$ cat config.mk
export PLATFORM = asap7
export DESIGN_NAME = vram_write_sched
export DESIGN_NICKNAME = d
export VERILOG_FILES = /design/src/rtl/vram_write_sched.sv
export SDC_FILE = /design/constraint.sdc
export NUM_CORES = 1
export LEC_CHECK = 0
export ABC_CLOCK_PERIOD_IN_PS = 474
export CAP_MARGIN = 10
export CELL_PAD_IN_SITES_DETAIL_PLACEMENT = 1
export CELL_PAD_IN_SITES_GLOBAL_PLACEMENT = 2
export CORE_UTILIZATION = 45
export CORNER = BC
export DETAILED_ROUTE_END_ITERATION = 10
export DONT_BUFFER_PORTS = 1
export PLACE_DENSITY_LB_ADDON = 0.1
export SLEW_MARGIN = 30
export SYNTH_ARGS = -nofsm -noshare
export SYNTH_HDL_FRONTEND = slang
export SYNTH_SLANG_ARGS = --single-unit
$ cat constraint.sdc
# times in ps, capacitances in fF
create_clock -name clk -period 474 [get_ports clk]
set_input_delay 47.4 -clock clk [delete_from_list [all_inputs] [get_ports clk]]
set_output_delay 47.4 -clock clk [all_outputs]
set_load 5 [all_outputs]
$ cat src/rtl/vram_write_sched.sv
// Write-port scheduler sharing the video write port between CPU stores and a fill engine.
// Define VRAM_WRITE_SCHED_ADDR_CHECK_EN to drop out-of-range CPU writes and flag them on addr_err.
module vram_write_sched #(
    parameter int SCREEN_BASE  = 1024,
    parameter int SCREEN_CELLS = 5000,
    parameter int ADDR_W       = 13,
    parameter int DATA_W       = 16
) (
    input  logic              clk,
    input  logic              reset,
    input  logic              cpu_valid,
    input  logic [ADDR_W-1:0] cpu_addr,
    input  logic [DATA_W-1:0] cpu_value,
    output logic              cpu_ready,
    input  logic              fill_start,
    input  logic [ADDR_W-1:0] fill_base,
    input  logic [ADDR_W-1:0] fill_count,
    input  logic [DATA_W-1:0] fill_value,
    input  logic              fill_abort,
    output logic              fill_busy,
    output logic              fill_done,
    input  logic              err_clear,
    output logic              addr_err,
    output logic              vid_write,
    output logic [ADDR_W-1:0] vid_addr,
    output logic [DATA_W-1:0] vid_value
);

    typedef enum logic {IDLE, RUN} state_t;
    typedef enum logic {GRANT_CPU, GRANT_FILL} grant_t;

    localparam logic [ADDR_W-1:0] ADDR_LIMIT = ADDR_W'(SCREEN_BASE + SCREEN_CELLS);

    state_t            state;
    grant_t            last_grant;
    logic [ADDR_W-1:0] cur;
    logic [ADDR_W-1:0] rem;
    logic [DATA_W-1:0] val;

    logic fill_req;
    logic grant_cpu;
    logic grant_fill;
    logic cpu_drop;

    // Round-robin: on a tie the requester that did not win last time gets the port.
    assign fill_req   = (state == RUN) && !fill_abort;
    assign grant_cpu  = cpu_valid && (!fill_req || last_grant == GRANT_FILL);
    assign grant_fill = fill_req && (!cpu_valid || last_grant == GRANT_CPU);
    assign cpu_ready  = grant_cpu;
    assign fill_busy  = (state == RUN);

`ifdef VRAM_WRITE_SCHED_ADDR_CHECK_EN
    assign cpu_drop = cpu_addr >= ADDR_LIMIT;

    // A new out-of-range write outranks a simultaneous clear.
    always_ff @(posedge clk or posedge reset) begin
        if (reset) begin
            addr_err <= 1'b0;
        end else if (grant_cpu && cpu_drop) begin
            addr_err <= 1'b1;
        end else if (err_clear) begin
            addr_err <= 1'b0;
        end
    end
`else
    logic unused_cfg;

    assign cpu_drop   = 1'b0;
    assign addr_err   = 1'b0;
    assign unused_cfg = &{1'b0, err_clear, ADDR_LIMIT};
`endif

    // NOTE: state is updated with non-blocking assignments so every branch below
    // sees the values from the start of the cycle, regardless of statement order.
    always_ff @(posedge clk or posedge reset) begin
        if (reset) begin
            state      <= IDLE;
            last_grant <= GRANT_FILL;
            cur        <= '0;
            rem        <= '0;
            val        <= '0;
            vid_write  <= 1'b0;
            vid_addr   <= '0;
            vid_value  <= '0;
            fill_done  <= 1'b0;
        end else begin
            // NOTE: pulse outputs default low here so each one lasts a single cycle.
            vid_write <= 1'b0;
            fill_done <= 1'b0;

            if (grant_cpu) begin
                last_grant <= GRANT_CPU;
                if (!cpu_drop) begin
                    vid_write <= 1'b1;
                    vid_addr  <= cpu_addr;
                    vid_value <= cpu_value;
                end
            end else if (grant_fill) begin
                last_grant <= GRANT_FILL;
                vid_write  <= 1'b1;
                vid_addr   <= cur;
                vid_value  <= val;
                cur        <= cur + ADDR_W'(1);
                rem        <= rem - ADDR_W'(1);
            end

            case (state)
                IDLE: begin
                    if (fill_start) begin
                        if (fill_count != '0) begin
                            cur   <= fill_base;
                            rem   <= fill_count;
                            val   <= fill_value;
                            state <= RUN;
                        end else begin
                            fill_done <= 1'b1;
                        end
                    end
                end
                RUN: begin
                    // An abort suppresses the fill request, so no fill grant races it.
                    if (fill_abort) begin
                        state <= IDLE;
                    end else if (grant_fill && rem == ADDR_W'(1)) begin
                        state     <= IDLE;
                        fill_done <= 1'b1;
                    end
                end
                default: state <= IDLE;
            endcase
        end
    end

endmodule

# == After elaboration in Yosys (flattened, before gate mapping) ==
# Cells that the tools add are included.
# totals
inputBits,77
out_inout_bits,34
ff_bits,75
elab_cells,54
# op_classes
bitwise_logic,2
reduce_logical,12
muxes,28
eq_ne,1
n_addsub,2
# op_table
operator,count
13-bit 2-to-1 mux,12
16-bit 2-to-1 mux,2
13-bit by 1-bit adder with 13-bit output (second input constant),1
13-bit by 1-bit == test with 1-bit output (second input constant),1
13-bit nonzero test,1
13-bit by 1-bit subtractor with 13-bit output (second input constant),1
1-bit 2-to-1 mux,12
1-bit logical AND,4
1-bit case mux with 2 select lines,2
1-bit logical NOT,3
3-bit AND reduction,1
1-bit logical OR,2
1-bit NOT,2
2-bit nonzero test,1

# == Logic depth before layout (Yosys ltp) ==
# Gate-level depths: netlist of run 1.
# depth
word_depth,9
mapped_depth,7
depth_no_buf,5

# == Worst setup path before layout of run 1 ==
# No wires, ideal clock.
# synth_path
path_kind,input -> register
from,in fill_count[6]
to,reg cur[10]
arrival_time_ps,176.7
setup_ps,14.7
path_buffers,3
t_required_ps,459.3
cell_stages,7
slack_ps,282.6
cell_sequence,OR4x1 -> OR4x1 -> BUFx6f -> NAND2x2 -> BUFx6f -> BUFx12f -> AO31x2
# synth_between
elab_chain_cells,4
# synth_lines
item,line_no,source
start: declaration,17,"input logic [ADDR_W-1:0] fill_count,"
13-bit nonzero test,110,if (fill_count != '0) begin
13-bit 2-to-1 mux,110,
13-bit 2-to-1 mux,109,if (fill_start) begin
13-bit 2-to-1 mux,107,case (state)
end signal: assignment,103,cur <= cur + ADDR_W'(1);
end signal: assignment,111,cur <= fill_base;
end: declaration,36,logic [ADDR_W-1:0] cur;
# No other way between the ends.
# A chain may end at the register's enable or synchronous reset.

# == Worst setup path in the final report of run 1 ==
# layout_path
from,"reg state, in the netlist fill_busy"
to,reg cur[11]
# layout_between
elab_chain_cells,8
elab_cells_between_ends,10
classes_between,mux (5); reduce/logical (5)
# layout_lines
item,line_no,source
start: declaration,34,state_t state;
start signal: assignment,77,state <= IDLE;
start signal: assignment,114,state <= RUN;
start signal: assignment,123,state <= IDLE;
1-bit logical AND,46,assign fill_req = (state == RUN) && !fill_abort;
1-bit logical NOT,47,assign grant_cpu = cpu_valid && (!fill_req || last_grant == GRANT_FILL);
1-bit logical OR,47,
1-bit logical AND,47,
13-bit 2-to-1 mux,91,if (grant_cpu) begin
13-bit 2-to-1 mux,110,
13-bit 2-to-1 mux,109,
13-bit 2-to-1 mux *,107,
# Every way passes the cells marked *; elsewhere a longest branch is shown, timed or not.

==> results of run 1 <==
## worst max-delay path, delay by kind of cell (launching register included)
family	cells	cell delay [ps]
DFF	1	55
and+or+nand+nor	2	139
AOI/OAI and AO/OA	2	55
## worst max path at each step
stage	depth (start not counted)	start	slack [ps]	endpoint
floorplan	1	reset	229	last_grant
global placement	4	fill_busy	200	cur[11]
detailed placement	4	fill_busy	201	cur[11]
CTS	4	fill_busy	196	cur[11]
global route	4	fill_busy	183	cur[11]
finish	4	fill_busy	192	cur[11]
## metrics by stage
step           total power, mW  hold slack, ps  cell area [sq um]
6_report                 0.721            3.18               65.0
2_1_floorplan            0.527            38.0               60.9
3_3_place_gp             0.537            39.5               61.0
4_1_cts                  0.721         0.00853               63.3
3_5_place_dp             0.540            40.0               61.0
5_1_grt                  0.745           0.684               65.0
## cells in the final DEF (no fill, tap or decap), types with 2 or more instances in the layout
master,synthesis,layout
AND2x2,12,12
AND3x1,41,41
AND4x1,4,4
AND5x1,3,3
AO21x1,36,36
AO21x2,3,3
AO221x1,25,25
AO31x2,5,5
AO32x1,7,7
AOI21x1,4,4
BUFx12,0,3
BUFx2,18,29
BUFx3,2,2
BUFx4,0,9
DFFASRHQNx1,75,75
INVx1,64,63
NAND2x1,4,4
NOR2x1,3,3
NOR3x1,2,2
OA211x2,3,3
OA21x2,19,19
OA31x2,2,2
OAI21x1,5,5
OR2x2,4,4
OR3x1,9,9
OR4x1,6,6
TIEHIx1,1,75
XNOR2x2,14,14
## what timing repair did
item                                   in CTS  in global routing
hold buffers                                4                 23
setup buffers                               0                  0
resized for setup                           0                  0
endpoints found under the hold margin       4                 23
## metal layers
layer / GRT usage / vias up
M1: - / 1420
M2: 0.200 / 2235
M3: 0.169 / 271
M4: 0.0349 / 68
M5: 0.0438 / 0
M6: 0 / 0
M7: 0 / -
## logic make-up (layout without fill, tap and decap cells)
logic type / Yosys count / after routing / share of synthesized area
flops: 75 / 75 / 0.493
compound gates: 110 / 110 / 0.227
simple gates: 90 / 90 / 0.146
other cells: 2 / 76 / 0.00152
buf+inv: 90 / 108 / 0.0915
xor+xnor: 15 / 15 / 0.0419
## sequential cells by signal, indices dropped and copies added, names as in the netlist
name	cells
vid_addr	13
fill_done	1
cur	13
fill_busy	1
val	16
rem	13
vid_write	1
vid_value	16
last_grant	1
## area by class of cell
cell class                      instances  area share
Tap cell                               82      0.0368
Multi-Input combinational cell        215       0.368
Timing Repair Buffer                   29      0.0330
Sequential cell                        75       0.438
Inverter                               64      0.0433
Tie cell                               76      0.0512
Clock buffer                           15      0.0299
## power groups by stage
stage | registers, mW | clock network, mW | logic (mW)
global placement | 0.316 | 0 | 0.220
CTS | 0.312 | 0.185 | 0.224
detailed placement | 0.317 | 0 | 0.222
global route | 0.315 | 0.192 | 0.238
floorplan | 0.314 | 0 | 0.214
finish | 0.312 | 0.182 | 0.227
==> reports/results.tsv, run 1 <==
metric	value	unit
yosys-top-cells-count	DFFASRHQNx1, INVx1, AND3x1	
cp.arrival	315	ps
syn_avg_cell_area	0.151	sq um
final_util	0.520	
yosys.cell_types.count	33	
ys.flop_type	DFFASRHQNx1	
critical_path.startpoint_type	flop	
rsz0062_at_grt	no	
status	completed	
wl_per_cell	2.33	microns
ys_seq_elements	75	
htreeDepth	3	
via_per_inst	7.18	
min_path_type	input pin to async pin	
finalNetCount	547	
synth_area_leaders	DFFASRHQNx1, AO221x1, AND3x1	
p_sw_frac	0.334	
yosysTopAreaCellShare	0.493	
cts_made_buffers	9	
seq_area_frac_synth	0.493	
maxCapViolCount	0	
internal_power	480	uW
period_share	0.595	
num_rows	41	
slew_viol_final	0	
worst_slack	192	ps
die_w	13.3	microns
drc	0	
p_seq_frac	0.433	
die_y	13.3	microns
worst-r2r-setup-slack	192	ps
ant_nets	0	
n_fill_cell	835	
comb_power_share	0.315	
pre_cts_ws	201	ps
synthArstFlopShare	1.00	
r2r-start	fill_busy	
drtIter0Drc	113	
grt_usage	0.0900	
grt_max_degree	45	
worst_pin_slew	170	ps
regArea	28.4	sq um
gp_congestion	0.532	
io_pins	111	
reg2reg_depth	4	
yosysTopAreaCell	DFFASRHQNx1	
crit_path_top_delay_cell	NAND2x2	
power.leakage	27.9	nW
crit_chain	AND2x2, NAND2x2, OA31x2, AO32x1	
p_sw	241	uW
rr_endpoint	cur[11]	
clock_latency	47	ps
core	125	sq um
yosysWarnings	1	
finalNonFillerCells	556	
syn_area	57.7	sq um
finalCriticalPeriod	282	ps
antenna_cells	0	
start_util	0.462	
vias	3994	
synth.most_common_cell	DFFASRHQNx1	
dr_wl_m4	138	microns
route.m3.wl	587	microns
dp.cells	514	
cts_tree	done	
dieArea	178	sq um
grt_first_pass_wirelength	1990	microns
fin_setup_tns	0	ps
critPathRequiredTime	507	ps
dr.pass1.iters	4	
grt-ovfl-total	0	
critical_path_class	flop to flop	
vdd_drop_max	5.07	mV
dp_hpwl	897	microns
dr.max_layer_used	M5	
slew_headroom	0.468	
grt_pass1_vias	3717	
path_max_fanout	42	
routed_wl	1300	microns
hold_violations	0	
cts_sinks	75	
skew	2.64	ps
p_clk_frac	0.252	
area_delta_synth_final	12.6	%
p_per_area	11100	nW/um^2
clockRootBuffer	BUFx4	
m2_length	494	microns
portBuffers	0	
drive_above_1_share	0.232	
max_stage_delay	79	ps
critPathCaptureType	flop	
clockBufferDepth	2	
multi_input_area	23.9	sq um
setup_viol	0	
cts.clk_slew.worst_paths	17	ps
syn_inst	382	
fmax	3540	MHz
No activity file was read; power rests on OpenSTA's default activity.
==> inputs of run 2 (changes only) <==
--- a/config.mk
+++ b/config.mk
@@ -5,11 +5,12 @@
 export SDC_FILE = /design/constraint.sdc
 export NUM_CORES = 1
 export LEC_CHECK = 0
-export ABC_CLOCK_PERIOD_IN_PS = 474
+export ABC_AREA = 1
+export ABC_CLOCK_PERIOD_IN_PS = 260
 export CAP_MARGIN = 10
 export CELL_PAD_IN_SITES_DETAIL_PLACEMENT = 1
 export CELL_PAD_IN_SITES_GLOBAL_PLACEMENT = 2
-export CORE_UTILIZATION = 45
+export CORE_UTILIZATION = 41
 export CORNER = BC
 export DETAILED_ROUTE_END_ITERATION = 10
 export DONT_BUFFER_PORTS = 1
==> constraint.sdc (replaced) <==
# times in ps, capacitances in fF
create_clock -name clk -period 260 [get_ports clk]
set_input_delay 26 -clock clk [delete_from_list [all_inputs] [get_ports clk]]
set_output_delay 26 -clock clk [all_outputs]
set_load 5 [all_outputs]
==> reports/results.tsv, run 2 <==
metric	value	unit	change
status	completed		unchanged
area_delta_synth_final	36.1	%	was 12.6%
cp.arrival	265	ps	was 315 ps
total_power	1.45	mW	was 721 uW
p_per_area	18400	nW/um^2	was 11100 nW/um^2
ant_nets	0		unchanged
cts_tree	done		unchanged
critPathCaptureType	flop		unchanged
grt_pass1_vias	4262		was 3717
hold_violations	0		unchanged
path_max_fanout	9		was 42
yosysWarnings	1		unchanged
dp_hpwl	891	microns	was 897 microns
grt_max_degree	44		was 45
maxCapViolCount	0		unchanged
critical_path.startpoint_type	flop		unchanged
clockBufferDepth	2		unchanged
slew_viol_final	0		unchanged
critical_path_class	flop to flop		unchanged
die_y	13.9	microns	was 13.3 microns
final_cell_mix	BUFx2, DFFASRHQNx1, TIEHIx1		was DFFASRHQNx1, TIEHIx1, INVx1
syn_area	57.9	sq um	was 57.7 sq um
synth_area_leaders	DFFASRHQNx1, NOR2x1, AO21x1		was DFFASRHQNx1, AO221x1, AND3x1
start_util	0.422		was 0.462
m3_usage	0.163		was 0.169
use_m4	0.0265		was 0.0349
io_pins	111		unchanged
syn_inst	398		was 382
cts_resized	0		unchanged
htreeDepth	3		unchanged
ys.flop_type	DFFASRHQNx1		unchanged
vdd_drop_max	5.15	mV	was 5.07 mV
yosysTopAreaCellShare	0.491		was 0.493
cts_made_buffers	9		unchanged
worst_pin_slew	87.6	ps	was 170 ps
portBuffers	0		unchanged
dr.pass1.iters	6		was 4
grt-ovfl-total	0		unchanged
synthArstFlopShare	1.00		unchanged
ys_seq_elements	75		unchanged
post-cts-setup-buffers	0		unchanged
dieArea	193	sq um	was 178 sq um
fin_setup_tns	0	ps	unchanged
drc	0		unchanged
clock_latency	49	ps	was 47 ps
cts_sinks	75		unchanged
antenna_cells	0		unchanged
regArea	28.4	sq um	unchanged
setup_viol	0		unchanged
use_m2	0.186		was 0.200
finalCriticalPeriod	230	ps	was 282 ps
layout_commonest_cell	BUFx2		
grt-busiest-layer	M2		unchanged
routed_wl	1400	microns	was 1300 microns
fmax	4350	MHz	was 3540 MHz
clockRootBuffer	BUFx4		unchanged
grt_usage	0.0841		was 0.0900
largest_registers	val (16), vid_value (16)		unchanged
cts.clk_slew.worst_paths	20	ps	was 17 ps
seq_area_frac_synth	0.491		was 0.493
vias	4614		was 3994
power.leakage	35.3	nW	was 27.9 nW
slew_headroom	0.726		was 0.468
rsz0062_at_grt	no		unchanged
num_rows	43		was 41
skew	3.70	ps	was 2.64 ps
wl_per_cell	1.86	microns	was 2.33 microns
period_share	0.884		was 0.595
grt_first_pass_wirelength	2060	microns	was 1990 microns
synth.most_common_cell	DFFASRHQNx1		unchanged
gp_congestion	0.527		was 0.532
via_per_inst	6.12		was 7.18
yosys.cell_types.count	31		was 33
critPathRequiredTime	296	ps	was 507 ps
multi_input_area	25.3	sq um	was 23.9 sq um
die_w	13.9	microns	was 13.3 microns
syn_avg_cell_area	0.146	sq um	was 0.151 sq um
yosys-top-cells-count	DFFASRHQNx1, NOR2x1, INVx1		was DFFASRHQNx1, INVx1, AND3x1
drive_above_1_share	0.379		was 0.232
yosysTopAreaCell	DFFASRHQNx1		unchanged
n_fill_cell	1071		was 835
min_path_type	input pin to flop		was input pin to async pin
drtIter0Drc	144		was 113
core	137	sq um	was 125 sq um
finalNetCount	740		was 547
run 2: changes by cell type in the layout (fill, tap and decap cells not counted), moves of 6 or more:
cell,before,now
NOR2x1,3,67
XOR2x2,0,10
OA21x2,19,5
OAI21x1,5,11
AOI21x1,4,11
XNOR2x2,14,4
BUFx2,29,188
NAND2x1,4,27
AND3x1,41,6
OR3x1,9,0
run 2: area by class of cell:
| type | count | share of cell area |
|---|---|---|
| Multi-Input combinational cell | 241 | 0.322 |
| Clock buffer | 11 | 0.0168 |
| Tap cell | 86 | 0.0318 |
| Clock inverter | 5 | 0.00537 |
| Sequential cell | 75 | 0.361 |
| Inverter | 63 | 0.0353 |
| Timing Repair Buffer | 197 | 0.186 |
| Tie cell | 76 | 0.0422 |
run 2: kinds of logic (layout without fill, tap and decap cells):
group,Yosys count,count (layout),synth area share
XOR/XNOR,15,15,0.0418
other,2,76,0.00151
flip-flops,75,75,0.491
AND/OR/NAND/NOR,126,126,0.204
buffers and inverters,80,276,0.0700
AO/OA/AOI/OAI,100,100,0.192
run 2: critical path, cell delays in order, from the launching register on:
cell and delay, ps:
DFFASRHQNx1 53, NOR2x2 23, NAND2x2 34, NOR2x2 29, NAND3x1 20, XNOR2x2 28
AOI21x1 8, BUFx2 15
run 2: path summary, 6_finish.rpt:
| path | from | endpoint | slack [ps] | cells past startpoint |
|---|---|---|---|---|
| worst max-delay path | fill_busy | rem[10] | 30 | 7 |
| max in group asynchronous | reset | vid_addr[7] | 172 | 5 |
| worst max register to register | fill_busy | rem[10] | 30 | 7 |
| worst min register to register | rem[12] | rem[12] | 53 | 2 |
| min in group asynchronous | reset | fill_busy | 12 | 4 |
| worst min-delay path | cpu_addr[9] | vid_addr[9] | 1 | 3 |
run 2: what timing repair did:
item	in CTS	in global routing
setup endpoints to repair	0	0
endpoints found under the hold margin	101	73
hold buffers	114	74
run 2: stage by stage:
| stage | instance area [sq um] | cells | setup WS (ps) | hold WS (ps) | util |
|---|---|---|---|---|---|
| after floorplan | 61.1 | 472 | 36.7 | 26.8 | - |
| after global placement | 63.4 | 550 | 52.6 | 27.3 | 0.461 |
| after detailed placement | 63.4 | 550 | 48.3 | 27.5 | 0.461 |
| after CTS | 73.4 | 680 | 30.9 | -22.5 | 0.535 |
| after global routing | 78.8 | 754 | 22.0 | -0.00195 | 0.574 |
| final | 78.8 | 754 | 30.1 | 1.28 | 0.574 |
run 2: metal layers:
metal  routed length [microns]  vias up
M1                           -     1744
M2                         524     2547
M3                         689      253
M4                         114       70
M5                          70        0
M6                           0        0
M7                           0        -
run 2: report_power, final:
part	switching, mW	internal, mW	total, mW
clock network	0.167	0.138	0.305
registers	0.0781	0.499	0.577
logic	0.292	0.276	0.568
total	0.537	0.912	1.45
==> inputs of run 3 (changes only) <==
--- a/config.mk
+++ b/config.mk
@@ -6,10 +6,11 @@
 export NUM_CORES = 1
 export LEC_CHECK = 0
 export ABC_AREA = 1
-export ABC_CLOCK_PERIOD_IN_PS = 260
+export ABC_CLOCK_PERIOD_IN_PS = 250
 export CAP_MARGIN = 10
 export CELL_PAD_IN_SITES_DETAIL_PLACEMENT = 1
 export CELL_PAD_IN_SITES_GLOBAL_PLACEMENT = 2
+export CORE_ASPECT_RATIO = 1.4
 export CORE_UTILIZATION = 41
 export CORNER = BC
 export DETAILED_ROUTE_END_ITERATION = 10
==> constraint.sdc (replaced) <==
# times in ps, capacitances in fF
create_clock -name clk -period 250 [get_ports clk]
set_input_delay 25 -clock clk [delete_from_list [all_inputs] [get_ports clk]]
set_output_delay 25 -clock clk [all_outputs]
set_load 5 [all_outputs]
==> reports/results.tsv, run 3 (synthesis results as in run 2) <==
metric	value	unit	change
status	completed		unchanged
finalNetCount	752		was 740
slew_headroom	0.773		was 0.726
path_max_fanout	19		was 9
cts_made_buffers	9		unchanged
holdWs	0.654	ps	was 1.28 ps
dr_wl_m4	112	microns	was 114 microns
drtIter0Drc	72		was 144
portBuffers	0		unchanged
dr.max_layer_used	M5		unchanged
p_seq_frac	0.389		was 0.398
grt_usage	0.0837		was 0.0841
rsz0062_at_grt	no		unchanged
grt_first_pass_wirelength	2070	microns	was 2060 microns
period_share	0.922		
final_util	0.584		was 0.574
htreeDepth	3		unchanged
wl_per_cell	1.80	microns	was 1.86 microns
num_rows	51		was 43
via_per_inst	5.85		was 6.12
critical_path.startpoint_type	flop		unchanged
area_delta_synth_final	38.8	%	was 36.1%
n_fill_cell	1077		was 1071
dp.cells	569		was 550
critPathCaptureType	output port		was flop
clockRootBuffer	BUFx4		unchanged
cts_sinks	75		unchanged
dp_hpwl	926	microns	was 891 microns
finalNonFillerCells	782		was 754
finalCriticalPeriod	231	ps	
pre_cts_ws	38.8	ps	was 48.3 ps
core	138	sq um	was 137 sq um
maxCapViolCount	0		unchanged
grt_max_degree	42		was 44
critical_path_class	flop to output port		was flop to flop
largest_registers	val (16), vid_value (16)		unchanged
clock_latency	47	ps	was 49 ps
crit_chain	NOR2x2, AO21x1, INVx1, BUFx3		was NOR2x2, NAND2x2, NOR2x2, NAND3x1, XNOR2x2, AOI21x1, BUFx2
worst_pin_slew	72.7	ps	was 87.6 ps
postPlaceCellArea	64.1	sq um	was 63.4 sq um
max_stage_delay	52	ps	was 53 ps
drc	0		unchanged
min_path_type	input pin to flop		unchanged
final_cell_mix	BUFx2, DFFASRHQNx1, TIEHIx1		unchanged
skew	2.85	ps	was 3.70 ps
io_pins	111		unchanged
cp.arrival	206	ps	was 265 ps
p_sw	560	uW	was 537 uW
vdd_drop_max	4.91	mV	was 5.15 mV
setup_viol	0		unchanged
p_clk_frac	0.222		was 0.210
ant_nets	0		unchanged
total_power	1.54	mW	was 1.45 mW
dieArea	193	sq um	about the same
grt_pass1_vias	4291		was 4262
crit_buf_inv	2		was 1
drive_above_1_share	0.390		was 0.379
fmax	4340	MHz	
vias	4575		was 4614
dr.pass1.iters	4		was 6
final_area	80.4	sq um	was 78.8 sq um
antenna_cells	0		unchanged
fin_setup_tns	0	ps	unchanged
power.leakage	36.2	nW	was 35.3 nW
crit_path_top_delay_cell	DFFASRHQNx1		unchanged
m2_length	483	microns	was 524 microns
gp_congestion	0.526		was 0.527
comb_power_share	0.389		was 0.392
route.m3.wl	748	microns	was 689 microns
hold_violations	0		unchanged
slew_viol_final	0		unchanged
clockBufferDepth	2		unchanged
start_util	0.421		was 0.422
cts_resized	0		unchanged
p_per_area	19200	nW/um^2	was 18400 nW/um^2
critPathRequiredTime	225	ps	was 296 ps
cts_tree	done		unchanged
p_sw_frac	0.364		was 0.371
worst_slack	19.4	ps	was 30.1 ps
critPathTopFamily	flip-flops		was simple AND/OR/NAND/NOR gates
internal_power	980	uW	was 912 uW
die_y	16.1	microns	was 13.9 microns
layout_commonest_cell	BUFx2		unchanged
grt-ovfl-total	0		unchanged
routed_wl	1410	microns	was 1400 microns
cts.clk_slew.worst_paths	18	ps	was 20 ps
die_w	12.0	microns	was 13.9 microns
==> run 3: area by class of cell <==
cell class	instances	area (sq um)	area share
Sequential cell	75	28.4	0.354
Multi-Input combinational cell	241	25.3	0.315
Timing Repair Buffer	209	15.6	0.194
Tie cell	76	3.32	0.0414
Tap cell	102	2.97	0.0370
Inverter	63	2.78	0.0347
Clock buffer	12	1.56	0.0194
Clock inverter	4	0.365	0.00454
==> run 3: power groups by stage <==
stage | registers, mW | clock network (mW) | logic, mW
CTS | 0.600 | 0.348 | 0.555
floorplan | 0.604 | 0 | 0.423
global route | 0.605 | 0.356 | 0.627
finish | 0.600 | 0.342 | 0.600
detailed placement | 0.611 | 0 | 0.459
global placement | 0.609 | 0 | 0.456
==> run 3: worst paths after layout <==
check | cells after the start | slack (ps) | from | end
max in group asynchronous | 5 | 197 | reset | val[9]
setup / recovery | 4 | 19 | fill_busy | cpu_ready
setup reg to reg | 7 | 21 | fill_busy | rem[10]
min in group asynchronous | 5 | 14 | reset | last_grant
hold / removal | 3 | 0.7 | fill_count[5] | fill_done
hold reg to reg | 2 | 60 | rem[3] | rem[3]
==> run 3: worst min-delay path, delay by kind of cell <==
family	cells	cell delay, ps
simple gates	2	18
compound gates	1	18
==> run 3: repair_timing <==
action | CTS | global route
setup buffers | 0 | 0
hold buffers | 119 | 78
endpoints found under the hold margin | 95 | 56
==> run 3: routing by layer <==
metal  GRT usage  vias to the layer above
M2         0.165                     2508
M3         0.177                      234
M7             0                        -
M5        0.0338                        0
M4        0.0323                       65
M1             -                     1768
M6             0                        0
